==> config.mk <==
export PLATFORM = asap7
export DESIGN_NAME = rbus_vo_cfg_master
export DESIGN_NICKNAME = d
export VERILOG_FILES = /design/src/rtl/rbus_vo_pkg.sv /design/src/rtl/rbus_vo_char_fifo.sv /design/src/rtl/rbus_vo_cfg_master.sv
export SDC_FILE = /design/constraint.sdc
export NUM_CORES = 1
export LEC_CHECK = 0
export BUFFER_PORTS_ARGS = -buffer_cell BUFx2_ASAP7_75t_R
export CORE_ASPECT_RATIO = 1.4
export CORE_MARGIN = 0.75
export CORE_UTILIZATION = 64
export CORNER = BC
export DETAILED_ROUTE_END_ITERATION = 7
export PLACE_DENSITY_LB_ADDON = 0.1
export SLEW_MARGIN = 20
export SYNTH_ARGS = -nofsm -noshare
export SYNTH_HDL_FRONTEND = slang
export SYNTH_HIERARCHICAL = 1
export SYNTH_MINIMUM_KEEP_SIZE = 0
export SYNTH_SLANG_ARGS = --single-unit
==> constraint.sdc <==
# times in ps, capacitances in fF
create_clock -name clk -period 690 [get_ports clk]
set_clock_uncertainty 15 [all_clocks]
set_input_delay 34.5 -clock clk [delete_from_list [all_inputs] [get_ports clk]]
set_output_delay 34.5 -clock clk [all_outputs]
set_load 5 [all_outputs]
==> src/rtl/rbus_vo_pkg.sv <==
// rbus_vo_pkg: definitions shared by the rbus video-out configuration master
// and the video-out box that receives its events.
//   - CMD_VGA_* event command codes (0x20..0x28)
//   - vo_state_t : master FSM state encoding
//   - vo_cfg_t   : snapshot of the configuration inputs
//   - cfg_event(): maps a configuration step index to {cmd, ptr}
package rbus_vo_pkg;

  localparam logic [7:0] CMD_VGA_SET_BASE_ADDR = 8'h20;
  localparam logic [7:0] CMD_VGA_SET_PH_WIDTH  = 8'h21;
  localparam logic [7:0] CMD_VGA_SET_LO_WIDTH  = 8'h22;
  localparam logic [7:0] CMD_VGA_SET_LO_HEIGHT = 8'h23;
  localparam logic [7:0] CMD_VGA_SET_MODE      = 8'h24;
  localparam logic [7:0] CMD_VGA_SET_TEXT_ENA  = 8'h25;
  localparam logic [7:0] CMD_VGA_PUT_CHAR      = 8'h26;
  localparam logic [7:0] CMD_VGA_SET_H_POL     = 8'h27;
  localparam logic [7:0] CMD_VGA_SET_V_POL     = 8'h28;

  localparam int CFG_SEQ_LEN = 8;

  typedef enum logic [1:0] {
    ST_IDLE = 2'd0,
    ST_CFG  = 2'd1,
    ST_CHR  = 2'd2
  } vo_state_t;

  typedef struct packed {
    logic [38:0] base;
    logic [11:0] ph_width;
    logic [11:0] lo_width;
    logic [11:0] lo_height;
    logic [1:0]  mode;
    logic        h_pol;
    logic        v_pol;
    logic        text_ena;
  } vo_cfg_t;

  // Returns {cmd[7:0], ptr[39:0]} for step idx of the configuration sequence.
  // Unused payload bits are always zero.
  function automatic logic [47:0] cfg_event(input logic [2:0] idx, input vo_cfg_t c);
    logic [47:0] ev;
    ev = '0;
    case (idx)
      3'd0:    ev = {CMD_VGA_SET_BASE_ADDR, 1'b0, c.base};
      3'd1:    ev = {CMD_VGA_SET_PH_WIDTH, 28'd0, c.ph_width};
      3'd2:    ev = {CMD_VGA_SET_LO_WIDTH, 28'd0, c.lo_width};
      3'd3:    ev = {CMD_VGA_SET_LO_HEIGHT, 28'd0, c.lo_height};
      3'd4:    ev = {CMD_VGA_SET_MODE, 38'd0, c.mode};
      3'd5:    ev = {CMD_VGA_SET_H_POL, 39'd0, c.h_pol};
      3'd6:    ev = {CMD_VGA_SET_V_POL, 39'd0, c.v_pol};
      default: ev = {CMD_VGA_SET_TEXT_ENA, 39'd0, c.text_ena};
    endcase
    return ev;
  endfunction

endpackage

==> src/rtl/rbus_vo_char_fifo.sv <==
// rbus_vo_char_fifo: synchronous FIFO for queued characters.
// Ports:
//   clk, rst       clock, asynchronous active-high reset (empties the FIFO)
//   wr_en, wr_dat  write request; ignored while full
//   rd_en          pop request; ignored while empty
//   rd_dat         current head (valid while count != 0)
//   full           count == DEPTH
//   count          number of stored entries, 0..DEPTH
module rbus_vo_char_fifo #(
  parameter int DEPTH = 16,
  parameter int W     = 8
) (
  input  logic                       clk,
  input  logic                       rst,
  input  logic                       wr_en,
  input  logic [W-1:0]               wr_dat,
  input  logic                       rd_en,
  output logic [W-1:0]               rd_dat,
  output logic                       full,
  output logic [$clog2(DEPTH):0]     count
);

  localparam int AW = $clog2(DEPTH);

  logic [W-1:0]  mem [DEPTH];
  logic [AW-1:0] wr_ptr;
  logic [AW-1:0] rd_ptr;
  logic          wr_ok;
  logic          rd_ok;

  assign full   = (count == (AW+1)'(DEPTH));
  // Fullness is judged on the current count, so a pop in the same cycle does
  // not make room for a write.
  assign wr_ok  = wr_en && !full;
  assign rd_ok  = rd_en && (count != '0);
  assign rd_dat = mem[rd_ptr];

  // Pointers wrap naturally because DEPTH is a power of two.
  always_ff @(posedge clk or posedge rst) begin
    if (rst) begin
      wr_ptr <= '0;
      rd_ptr <= '0;
      count  <= '0;
    end else begin
      if (wr_ok) wr_ptr <= wr_ptr + 1'b1;
      if (rd_ok) rd_ptr <= rd_ptr + 1'b1;
      if (wr_ok && !rd_ok)      count <= count + 1'b1;
      else if (!wr_ok && rd_ok) count <= count - 1'b1;
    end
  end

  always_ff @(posedge clk) begin
    if (wr_ok) mem[wr_ptr] <= wr_dat;
  end

endmodule

==> src/rtl/rbus_vo_cfg_master.sv <==
// rbus_vo_cfg_master: drives the d2r_eve event channel toward a remote rbus
// video-out box. Sends the 8-event CMD_VGA_SET_* configuration sequence on
// cfg_start and otherwise drains queued characters as CMD_VGA_PUT_CHAR.
// Ports:
//   clk, rst            clock, asynchronous active-high reset
//   cfg_start, cfg_*    configuration request and values (sampled on accept)
//   chr_stb, chr_dat    character write; chr_full / chr_ovf (sticky) status
//   busy, done          sequence in progress or pending / completion pulse
//   d2r_eve_*           event channel; valid/ready handshake:
//                       a transfer happens on any cycle with stb && ack; while
//                       stb && !ack the cmd/ptr outputs hold; ack may be a
//                       combinational function of stb.
//   dbg_state           current FSM state (vo_state_t encoding)
module rbus_vo_cfg_master
  import rbus_vo_pkg::*;
#(
  parameter logic [7:0] DEV_ID          = 8'h00,
  parameter int         CHAR_FIFO_DEPTH = 16
) (
  input  logic        clk,
  input  logic        rst,
  input  logic        cfg_start,
  input  logic [38:0] cfg_base_addr,
  input  logic [11:0] cfg_ph_width,
  input  logic [11:0] cfg_lo_width,
  input  logic [11:0] cfg_lo_height,
  input  logic [1:0]  cfg_mode,
  input  logic        cfg_h_pol,
  input  logic        cfg_v_pol,
  input  logic        cfg_text_ena,
  input  logic        chr_stb,
  input  logic [7:0]  chr_dat,
  output logic        chr_full,
  output logic        chr_ovf,
  output logic        busy,
  output logic        done,
  output logic        d2r_eve_stb,
  output logic [7:0]  d2r_eve_cmd,
  output logic [7:0]  d2r_eve_dev,
  output logic [39:0] d2r_eve_ptr,
  input  logic        d2r_eve_ack,
  output logic [1:0]  dbg_state
);

  vo_state_t state_q, state_d;
  logic [2:0] idx_q, idx_d;
  vo_cfg_t    shadow_q, shadow_d;
  vo_cfg_t    cfg_in;
  logic       pend_q, pend_d;
  logic       done_d;
  logic       start_req;
  logic       xfer;
  logic       pop;
  logic [7:0] fifo_head;
  logic       fifo_empty;
  logic [$clog2(CHAR_FIFO_DEPTH):0] fifo_count;
  logic        stb_d;
  logic [7:0]  cmd_d;
  logic [39:0] ptr_d;

  assign cfg_in = '{base: cfg_base_addr, ph_width: cfg_ph_width,
                    lo_width: cfg_lo_width, lo_height: cfg_lo_height,
                    mode: cfg_mode, h_pol: cfg_h_pol, v_pol: cfg_v_pol,
                    text_ena: cfg_text_ena};

  assign start_req   = cfg_start || pend_q;
  assign xfer        = d2r_eve_stb && d2r_eve_ack;
  assign pop         = (state_q == ST_CHR) && xfer;
  assign fifo_empty  = (fifo_count == '0);
  assign d2r_eve_dev = DEV_ID;
  assign busy        = (state_q == ST_CFG) || pend_q;
  assign dbg_state   = state_q;

  rbus_vo_char_fifo #(.DEPTH(CHAR_FIFO_DEPTH), .W(8)) u_fifo (
    .clk    (clk),
    .rst    (rst),
    .wr_en  (chr_stb),
    .wr_dat (chr_dat),
    .rd_en  (pop),
    .rd_dat (fifo_head),
    .full   (chr_full),
    .count  (fifo_count)
  );

  // State register plus the registered event outputs.
  always_ff @(posedge clk or posedge rst) begin
    if (rst) begin
      state_q     <= ST_IDLE;
      idx_q       <= '0;
      shadow_q    <= '0;
      pend_q      <= 1'b0;
      done        <= 1'b0;
      chr_ovf     <= 1'b0;
      d2r_eve_stb <= 1'b0;
      d2r_eve_cmd <= '0;
      d2r_eve_ptr <= '0;
    end else begin
      state_q     <= state_d;
      idx_q       <= idx_d;
      shadow_q    <= shadow_d;
      pend_q      <= pend_d;
      done        <= done_d;
      if (chr_stb && chr_full) chr_ovf <= 1'b1;
      d2r_eve_stb <= stb_d;
      d2r_eve_cmd <= cmd_d;
      d2r_eve_ptr <= ptr_d;
    end
  end

  // Next-state logic. Configuration wins over characters in IDLE.
  always_comb begin
    state_d  = state_q;
    idx_d    = idx_q;
    shadow_d = shadow_q;
    pend_d   = pend_q;
    done_d   = 1'b0;
    case (state_q)
      ST_IDLE: begin
        if (start_req) begin
          shadow_d = cfg_in;
          idx_d    = '0;
          pend_d   = 1'b0;
          state_d  = ST_CFG;
        end else if (!fifo_empty) begin
          state_d = ST_CHR;
        end
      end
      ST_CFG: begin
        if (cfg_start) pend_d = 1'b1;
        if (xfer) begin
          if (idx_q == 3'(CFG_SEQ_LEN - 1)) begin
            state_d = ST_IDLE;
            done_d  = 1'b1;
          end else begin
            idx_d = idx_q + 1'b1;
          end
        end
      end
      ST_CHR: begin
        if (cfg_start) pend_d = 1'b1;
        if (xfer) state_d = ST_IDLE;
      end
      default: state_d = ST_IDLE;
    endcase
  end

  // Output logic: the event to present next cycle, derived from the next
  // state so that outputs are registered yet appear right after acceptance.
  // With no ack, idx/shadow/FIFO head are unchanged, so cmd/ptr hold.
  always_comb begin
    stb_d = 1'b0;
    cmd_d = '0;
    ptr_d = '0;
    case (state_d)
      ST_CFG: begin
        stb_d          = 1'b1;
        {cmd_d, ptr_d} = cfg_event(idx_d, shadow_d);
      end
      ST_CHR: begin
        stb_d = 1'b1;
        cmd_d = CMD_VGA_PUT_CHAR;
        ptr_d = {32'd0, fifo_head};
      end
      default: ;
    endcase
  end

endmodule

==> flow_metrics.tcl, run 1 <==
set metrics [dict create \
    drv_slew 0 \
    synthTopCellsByArea "DFFASRHQNx1 29%, DFFHQNx1 20%, AO21x1 8.6%, NOR2x1 8.4%, OA211x2 4.7%" \
    synth-compound-area-share_pct 21.1 \
    num_rows 75 \
    vias 14600 \
    diodes 0 \
    synth-async-reset-ratio_pct 53.1 \
    grt_remaining_overflow 0 \
    fp.dieArea_um2 350 \
    ioPinCount 156 \
    drtPass1Iterations 4 \
    die_y_um 21.8 \
    slew_headroom_pct 26.4 \
    r2r_cells 8 \
    yosysSeqAreaShare_pct 48.8 \
    hold_viol_final 0 \
    drc_errors 0 \
    power_uw 3400 \
    first_iter_violations 389 \
    insertion_delay_ps 76 \
    wl_mm 4.42 \
    ctsResizeCount 0 \
    ant_nets 0 \
    crit_arrival_ps 461 \
    rrSetupSlack_ps 271 \
    setup_viol 0 \
    rsz0062_at_grt "false" \
    synth_ff_type "DFFASRHQNx1" \
    ys_seq_elements 273 \
    synthXorXnorAreaFrac_pct 0.848 \
    synth_area_um2 189 \
    postSynthAreaPerCell_um2 0.141 \
    powerDensity_nw_per_um2 14500 \
    core_um2 293 \
    outcome "completed" \
    syn_to_final_growth_pct 24.3 \
    min_delay_path_depth 4 \
    final_net_count 2009 \
    worstPathRequired_ps 732 \
    cts_setup_buffers 0 \
    synthAdderAreaFrac_pct 0.177 \
    fmax_mhz 2380 \
    wl_per_cell_um 2.12 \
    viasPerCell 7.01 \
    final.setup.tns_ps 0 \
    ys_warn_count 33 \
    cts_num_sinks 273 \
    maxCapViolations 0 \
    cts_root_buf "BUFx4" \
    hold_start "chr_dat[1]" \
    yosysTopAreaCell "DFFASRHQNx1" \
    irDropWorstVdd_mv 4.82 \
    worst_slew_pin_slew_ps 235 \
    critPathMaxFanout 41 \
    grt_pass1_wl_mm 6.87 \
    die_width_um 16.0 \
    grt_pass1_vias 13400 \
    port_buffers 143 \
    ys_types 45 \
    p_leak_uw 0.122 \
    layoutNonFillerInstCount 2087 \
    syn-instance-count 1346 \
    yosys.area_share.simple_pct 20.3 \
    dpl.cell_count 1680 \
    clk_pin_slew_worst_paths_ps 13 \
    fin_crit_sh_pct 60.8 \
    path_class "reg -> reg" \
    layout_min_cycle_time_ps 419 \
    whs_endpoint "u_fifo/mem[3][1]" \
    synth_top_area_share_pct 29.1 \
    worstSetupStartpointType "flip-flop" \
    cts_tree "done" \
    grt_use_total_pct 14.9 \
    cts_buffers 28 \
    hold_ws_ps 2.23 \
    grt_max_degree 142 \
    clockBufferDepth 3 \
    hp-class "in -> reg" \
    r2r_start "dbg_state[0]" \
    htreeDepth 1 \
    initial_core_util_pct 64.5 \
    crit_path_end_kind "flip-flop" \
    synth_comb_area_leader "compound AO/OA/AOI/OAI gates" \
    r2r-end "d2r_eve_ptr[7]" \
    place.gp.congestion 0.569 \
    drive_gt1_share_pct 38.4 \
    dp_hpwl_mm 2.40 \
]
placed cells by master, fill, tap and decap left out, types with 5 or more instances in the layout:
cell and instances:
INVx2 5, AO211x2 5, AND4x1 16, OA211x2 77, AOI21x1 5, DFFASRHQNx1 145, AND3x1 51, AND2x2 25
OR3x1 12, AO21x1 187, OR2x2 14, AOI211x1 25, TIELOx1 12, NOR2x1 182, NAND2x1 97, OA21x2 21
OA33x2 14, AO32x1 6, OAI21x1 18, TIEHIx1 145, XNOR2x2 8, DFFHQNx1 128, OR4x1 13, INVx1 140
BUFx2 506, BUFx8 28
metrics by stage:
stage	worst slack [ps]	area, um^2	util, %
after floorplan	362	196	-
after CTS	284	234	79.9
after global placement	289	201	68.7
final	271	235	80.2
after global routing	265	235	80.2
after detailed placement	289	202	68.8
state kept, by name (all words and copies together) (netlist names):
signal and cells:
dbg_state 2, d2r_eve_ptr 39, done 1, u_fifo/count 5
shadow_q 80, u_fifo/mem 128, d2r_eve_cmd 5, chr_ovf 1
u_fifo/wr_ptr 4, pend_q 1, idx_q 3, u_fifo/rd_ptr 4
how the worst max path moves through the flow:
stage | endpoint | from
after global placement | d2r_eve_ptr[0] | dbg_state[0]
after detailed placement | d2r_eve_ptr[0] | dbg_state[0]
after global routing | d2r_eve_ptr[7] | dbg_state[0]
after CTS | d2r_eve_ptr[6] | dbg_state[0]
after floorplan | u_fifo/count[3] | dbg_state[1]
final | d2r_eve_ptr[7] | dbg_state[0]
routing by layer:
metal  vias to the layer above  routed length (um)  GRT usage, %
M7                           -                   0             0
M6                           0                   0             0
M5                           2                 135          3.41
M4                         161                 520          3.07
M3                        1217                2430          34.6
M2                        7782                1340          31.2
M1                        5458                   -             -
worst max-delay path: stages (launching register included):
cell	delay, ps
DFFASRHQNx1	59
AND2x4	27
OA21x2	52
AO221x1	99
INVx4	50
AOI211x1	21
OA33x2	35
BUFx2	15
OAI21x1	10
logic make-up after synthesis:
| group | count (synthesis) |
|---|---|
| fa+ha+maj | 2 |
| compound gates | 369 |
| other cells | 3 |
| flops | 273 |
| xor+xnor | 10 |
| buf+inv | 266 |
| simple gates | 423 |
cell type report:
| type | instances | area, um^2 |
|---|---|---|
| inverter | 148 | 6.68 |
| tap | 150 | 4.37 |
| sequential | 273 | 92.3 |
| multi-input combinational | 804 | 80.3 |
| fill | 1162 | 58.0 |
| tie | 157 | 6.87 |
| timing repair buffer | 503 | 37.2 |
| clock inverter | 3 | 0.204 |
| clock buffer | 49 | 7.14 |
power breakdown:
group          internal [uW]  switching [uW]  total [uW]
logic                    827             805        1630
clock network            258             208         466
registers               1080             221        1300
total                   2170            1230        3400
synthesized netlist by cell type, types with 2 or more instances:
cell,instances
AND2x2,25
AND2x4,3
AND3x1,51
AND4x1,16
AND5x1,2
AND5x2,2
AO211x2,5
AO21x1,187
AO21x2,4
AO221x1,2
AO22x1,2
AO32x1,6
AOI211x1,25
AOI21x1,5
BUFx2,90
BUFx3,12
BUFx4f,6
BUFx6f,10
DFFASRHQNx1,145
DFFHQNx1,128
INVx1,141
INVx2,4
INVx4,2
NAND2x1,97
NOR2x1,182
OA211x2,77
OA21x2,21
OA33x2,14
OAI21x1,18
OR2x2,14
OR3x1,12
OR4x1,13
OR5x1,4
TIEHIx1,2
XNOR2x2,8
XOR2x2,2
what timing repair did:
| action | in CTS | in global routing |
|---|---|---|
| endpoints found under the setup margin | 0 | 0 |
| hold buffers | 347 | 7 |
| hold endpoints to repair | 341 | 8 |
No activity file was read; power rests on OpenSTA's default activity.
==> run 2, diff against run 1 <==
--- a/config.mk
+++ b/config.mk
@@ -8,7 +8,7 @@
 export BUFFER_PORTS_ARGS = -buffer_cell BUFx2_ASAP7_75t_R
 export CORE_ASPECT_RATIO = 1.4
 export CORE_MARGIN = 0.75
-export CORE_UTILIZATION = 64
+export CORE_UTILIZATION = 54
 export CORNER = BC
 export DETAILED_ROUTE_END_ITERATION = 7
 export PLACE_DENSITY_LB_ADDON = 0.1
==> constraint.sdc (replaced) <==
# times in ps, capacitances in fF
create_clock -name clk -period 350 [get_ports clk]
set_clock_uncertainty 15 [all_clocks]
set_input_delay 17.5 -clock clk [delete_from_list [all_inputs] [get_ports clk]]
set_output_delay 17.5 -clock clk [all_outputs]
set_load 5 [all_outputs]
==> flow_metrics.tcl, run 2 (synthesis results as in run 1) <==
set metrics [dict create \
    worst_slew_pin_slew_ps 210 \
    crit_path_end_kind "flip-flop" \
    combPwrFrac_pct 49.0 \
    final.setup.tns_ps 0 \
    multiInputGateArea_um2 80.3 \
    die_width_um 17.3 \
    m4_length_um 398 \
    largest_reg_flops 128 \
    fp.dieArea_um2 409 \
    die_y_um 23.6 \
    ctsResizeCount 0 \
    ctsHoldBuffers 346 \
    grt_pass1_vias 13000 \
    hold_viol_final 0 \
    critPathMaxFanout 99 \
    net-switching-power_uw 2390 \
    ant_nets 0 \
    worstSetupStartpointType "flip-flop" \
    switching_share_pct 36.3 \
    grt_pass1_wl_mm 6.63 \
    grt_use_total_pct 12.2 \
    ioPinCount 156 \
    syn_to_final_growth_pct 25.1 \
    layout_commonest_cell "BUFx2" \
    p_seq_share_pct 38.5 \
    maxUsedRoutingLayer "M5" \
    regArea_um2 92.3 \
    insertion_delay_ps 65 \
    path_class "reg -> reg" \
    core_um2 345 \
    p_leak_uw 0.123 \
    placed_cell_area_um2 203 \
    crit_slowest_cell "DFFASRHQNx1" \
    vias 14200 \
    fin_util_pct 68.6 \
    hp-class "in -> reg" \
    port_buffers 143 \
    place.gp.congestion 0.551 \
    layout_min_cycle_time_ps 336 \
    wl_per_cell_um 2.03 \
    top_regs "u_fifo/mem (128), shadow_q (80), d2r_eve_ptr (39)" \
    maxCapViolations 0 \
    layoutNonFillerInstCount 2107 \
    rsz0062_at_grt "false" \
    fmax_mhz 2980 \
    outcome "completed" \
    htreeDepth 1 \
    dp_hpwl_mm 2.56 \
    worstPathRequired_ps 382 \
    drc_errors 0 \
    grt_remaining_overflow 0 \
    clockBufferDepth 3 \
    cp_cell_sequence "AND2x4 > OA21x2 > BUFx6f > NOR2x1 > AOI211x1 > OA33x2 > BUFx2 > OAI21x1" \
    clk_pin_slew_worst_paths_ps 16 \
    wl_mm 4.28 \
    cts_root_buf "BUFx8" \
    drt-m2-wl_mm 1.46 \
    cts_buffers 15 \
    drtPass1Iterations 4 \
    crit_arrival_ps 368 \
    fin_crit_sh_pct 95.9 \
    cts_num_sinks 273 \
    setup_viol 0 \
    drv_slew 0 \
    clkPwrFrac_pct 12.4 \
    max_stage_delay_ps 61 \
    drive_gt1_share_pct 38.7 \
    initial_core_util_pct 54.9 \
    final_net_count 2031 \
    first_iter_violations 319 \
    powerDensity_nw_per_um2 27800 \
    final_cell_area_um2 237 \
    viasPerCell 6.74 \
    grt_max_degree 100 \
    largest-register "u_fifo/mem" \
    slew_headroom_pct 34.3 \
    cts_tree "done" \
    dr_wl_m3_mm 2.30 \
    fillers 1667 \
    num_rows 81 \
    cts_setup_buffers 0 \
    layout_common_cells "529 x BUFx2, 187 x AO21x1, 182 x NOR2x1" \
    irDropWorstVdd_mv 12.2 \
    p_int_uw 4190 \
    diodes 0 \
    dpl.cell_count 1701 \
]
-- run 2: changes by cell type in the layout (fill, tap and decap cells not counted), sizes merged --
| cell | change |
|---|---|
| CKINVDC | +1 |
| INV | -2 |
| BUF | +9 |
-- run 2: power groups by stage --
stage	registers (uW)	logic (uW)	clock network, uW
2_1_floorplan	2500	2630	0
3_3_place_gp	2560	2820	0
3_5_place_dp	2560	2840	0
4_1_cts	2530	3180	825
5_1_grt	2560	3360	857
6_report	2540	3230	819
-- run 2: worst paths after layout --
check | startpoint | end | cells past startpoint | slack, ps
min in group asynchronous | rst | u_fifo/count[3] | 6 | 4
max reg2reg | dbg_state[0] | d2r_eve_ptr[7] | 8 | 14
min reg2reg | u_fifo/mem[10][0] | u_fifo/mem[10][0] | 1 | 20
max in group asynchronous | rst | d2r_eve_ptr[14] | 7 | 251
min | cfg_base_addr[13] | shadow_q[54] | 6 | 1
max | dbg_state[0] | d2r_eve_ptr[7] | 8 | 14
-- run 2: metal layers --
| layer | vias up | GRT usage (%) |
|---|---|---|
| M5 | 0 | 2.44 |
| M3 | 857 | 27.8 |
| M4 | 101 | 1.75 |
| M1 | 5488 | - |
| M6 | 0 | 0 |
| M7 | - | 0 |
| M2 | 7762 | 27.2 |
-- run 2: final cells by class --
class                      instances  share of cell area [%]
inverter                         148                    2.82
sequential                       273                    39.0
timing repair buffer             538                    16.9
tap                              162                    2.00
clock inverter                     2                   0.191
tie                              157                    2.90
multi-input combinational        804                    34.0
clock buffer                      23                    2.23
-- run 2: worst max-delay path, delay by kind of cell (launching register included) --
kind	cells	cell delay, ps
AO/OA/AOI/OAI	4	78
buffers and inverters	2	45
flip-flops	1	61
AND/OR/NAND/NOR	2	57
-- run 2: per-stage QoR --
step	setup WS, ps	power, uW	hold slack [ps]
2_1_floorplan	22.3	5130	5.05
3_3_place_gp	43.8	5380	18.5
3_5_place_dp	41.0	5410	17.7
4_1_cts	39.3	6530	-22.9
5_1_grt	15.4	6780	0.552
6_report	14.3	6580	1.09
==> run 3, diff against run 2 <==
--- a/config.mk
+++ b/config.mk
@@ -8,13 +8,11 @@
 export BUFFER_PORTS_ARGS = -buffer_cell BUFx2_ASAP7_75t_R
 export CORE_ASPECT_RATIO = 1.4
 export CORE_MARGIN = 0.75
-export CORE_UTILIZATION = 54
+export CORE_UTILIZATION = 53
 export CORNER = BC
 export DETAILED_ROUTE_END_ITERATION = 7
 export PLACE_DENSITY_LB_ADDON = 0.1
 export SLEW_MARGIN = 20
 export SYNTH_ARGS = -nofsm -noshare
 export SYNTH_HDL_FRONTEND = slang
-export SYNTH_HIERARCHICAL = 1
-export SYNTH_MINIMUM_KEEP_SIZE = 0
 export SYNTH_SLANG_ARGS = --single-unit
==> flow_metrics.tcl, run 3 <==
set metrics [dict create \
    ys_types 40 \
    ctsResizeCount 0 \
    power_uw 6730 \
    hold_viol_final 0 \
    path_delay_family "buffers and inverters" \
    clk_pin_slew_worst_paths_ps 19 \
    powerDensity_nw_per_um2 28900 \
    fin_crit_sh_pct 102 \
    grt_remaining_overflow 0 \
    ys_top_cells_by_count "196 x AO21x1, 183 x NOR2x1, 145 x DFFASRHQNx1" \
    max_stage_delay_ps 64 \
    worst_slack_ps -6.29 \
    crit_arrival_ps 389 \
    path_class "reg -> reg" \
    yosysTopAreaCell "DFFASRHQNx1" \
    crit_top_cell "AND2x2" \
    synthTopCellsByArea "DFFASRHQNx1 30%, DFFHQNx1 20%, AO21x1 9.4%, NOR2x1 8.8%, NAND2x1 4.8%" \
    multiInputGateArea_um2 75.7 \
    wl_per_cell_um 1.95 \
    fmax_mhz 2810 \
    ys_warn_count 1 \
    layout_common_cells "542 x BUFx2, 196 x AO21x1, 183 x NOR2x1" \
    irDropWorstVdd_mv 13.3 \
    wl_mm 4.11 \
    r2r_cells 8 \
    syn_to_final_growth_pct 27.4 \
    failed_checks "negative setup slack" \
    cts_setup_buffers 0 \
    cts_buffers 15 \
    outcome "complete, but fails checks" \
    p_leak_uw 0.123 \
    fp.dieArea_um2 404 \
    grt_use_total_pct 11.5 \
    first_iter_violations 245 \
    drv_slew 0 \
    ys_seq_elements 273 \
    top_regs "u_fifo.mem (128), shadow_q (80), d2r_eve_ptr (39)" \
    viasPerCell 6.61 \
    cp_cell_sequence "AND2x2 > OA21x2 > BUFx24 > BUFx6f > NOR2x1 > AO21x1 > BUFx2 > AND2x2" \
    layout_min_cycle_time_ps 356 \
    hp-class "in -> reg" \
    post-place-ws_ps 31.3 \
    crit_path_end_kind "flip-flop" \
    grt_pass1_vias 12600 \
    drc_errors 0 \
    cts_tree "done" \
    regArea_um2 92.3 \
    place.gp.congestion 0.563 \
    num_rows 81 \
    drtPass1Iterations 3 \
    critPathMaxFanout 100 \
    core_um2 342 \
    fillers 1529 \
    cts_root_buf "BUFx8" \
    slew_headroom_pct 43.7 \
    largest-register "u_fifo.mem" \
    synth_area_um2 183 \
    synth_ff_type "DFFASRHQNx1" \
    final_net_count 2036 \
    worst_slew_pin_slew_ps 180 \
    worstPathRequired_ps 383 \
    clockBufferDepth 3 \
    diodes 0 \
    fin_util_pct 68.0 \
    layout_commonest_cell "BUFx2" \
    htreeDepth 1 \
    largest_reg_flops 128 \
    min_delay_path_depth 6 \
    postSynthAreaPerCell_um2 0.138 \
    setup_viol 26 \
    die_y_um 23.5 \
    die_width_um 17.2 \
    synth-async-reset-ratio_pct 53.1 \
    yosysMostFrequentCell "AO21x1" \
    vias 14000 \
    drive_gt1_share_pct 39.9 \
    synth_top_area_share_pct 30.1 \
    insertion_delay_ps 65 \
    initial_core_util_pct 53.4 \
    maxCapViolations 0 \
    syn-instance-count 1323 \
    cts_num_sinks 273 \
    dp_hpwl_mm 2.38 \
    grt_pass1_wl_mm 6.21 \
    yosysSeqAreaShare_pct 50.5 \
    worstSetupStartpointType "flip-flop" \
    port_buffers 143 \
    worst-path-stages 8 \
    path_buf_inv 3 \
    ioPinCount 156 \
    grt_max_degree 101 \
    crit_slowest_cell "DFFASRHQNx1" \
    ant_nets 0 \
]
## run 3: cell count changes in the layout (fill, tap and decap cells not counted), moves of 9 or more
cell	delta
OA33x2	-14
AO21x1	+9
BUFx2	+13
AND2x2	+13
AOI211x1	-22
OR3x1	+25
OAI21x1	-14
OA21x2	+31
## run 3: report_power, final
group / internal (uW) / leakage [uW] / switching [uW]
clock network: 393 / 0.00530 / 427
logic: 1780 / 0.0818 / 1600
registers: 2120 / 0.0355 / 401
total: 4300 / 0.123 / 2430
## run 3: path summary, 6_finish.rpt
check | endpoint | startpoint | slack, ps
worst min register to register | shadow_q[17] | shadow_q[17] | 23
max in group asynchronous | d2r_eve_ptr[15] | rst | 243
worst min-delay path | shadow_q[46] | cfg_base_addr[5] | 0.5
min in group asynchronous | d2r_eve_ptr[28] | rst | 3
worst max-delay path | d2r_eve_ptr[21] | dbg_state[1] | -6
worst max register to register | d2r_eve_ptr[21] | dbg_state[1] | -6
## run 3: timing repair
action,4_1_cts,5_1_grt
setup endpoints to repair,0,2
endpoints found under the hold margin,308,47
hold buffers,344,52
## run 3: cells by family after synthesis
group / count (synthesis) / synth area share (%)
simple gates: 443 / 21.6
xor+xnor: 8 / 0.702
other cells: 2 / 0.0478
compound gates: 347 / 18.8
fa+ha+maj: 2 / 0.223
flops: 273 / 50.5
buf+inv: 248 / 8.10
## run 3: stage by stage
stage                     hold WS [ps]  area [um^2]  TNS [ps]  cells
after floorplan                   2.17          190         0   1478
after global placement            17.6          198         0   1690
after detailed placement          17.6          198         0   1690
after CTS                        -15.3          229         0   2059
after global routing            0.0282          233    -0.287   2111
final                            0.496          233     -86.5   2111
## run 3: worst min-delay path, cell delays in order
cell	delay, ps
BUFx2	10
BUFx2	12
BUFx2	12
BUFx2	13
AO21x1	15
BUFx2	13
## run 3: layer usage
layer | vias up | routed length [um] | global-route usage (%) | part of all wire (%)
M7 | - | 0 | 0 | 0
M6 | 0 | 0 | 0 | 0
M5 | 0 | 75 | 2.01 | 1.8
M4 | 78 | 390 | 1.70 | 9.5
M3 | 913 | 2190 | 25.5 | 53
M2 | 7578 | 1460 | 26.5 | 36
M1 | 5390 | - | - | -
## run 3: layout make-up
type	count	area share (%)
inverters	137	2.63
multi-input cells	800	32.5
clock inverters	6	0.419
repair buffers	557	17.8
tie cells	157	2.95
flip-flops and latches	273	39.6
well taps	162	2.03
clock buffers	19	2.05
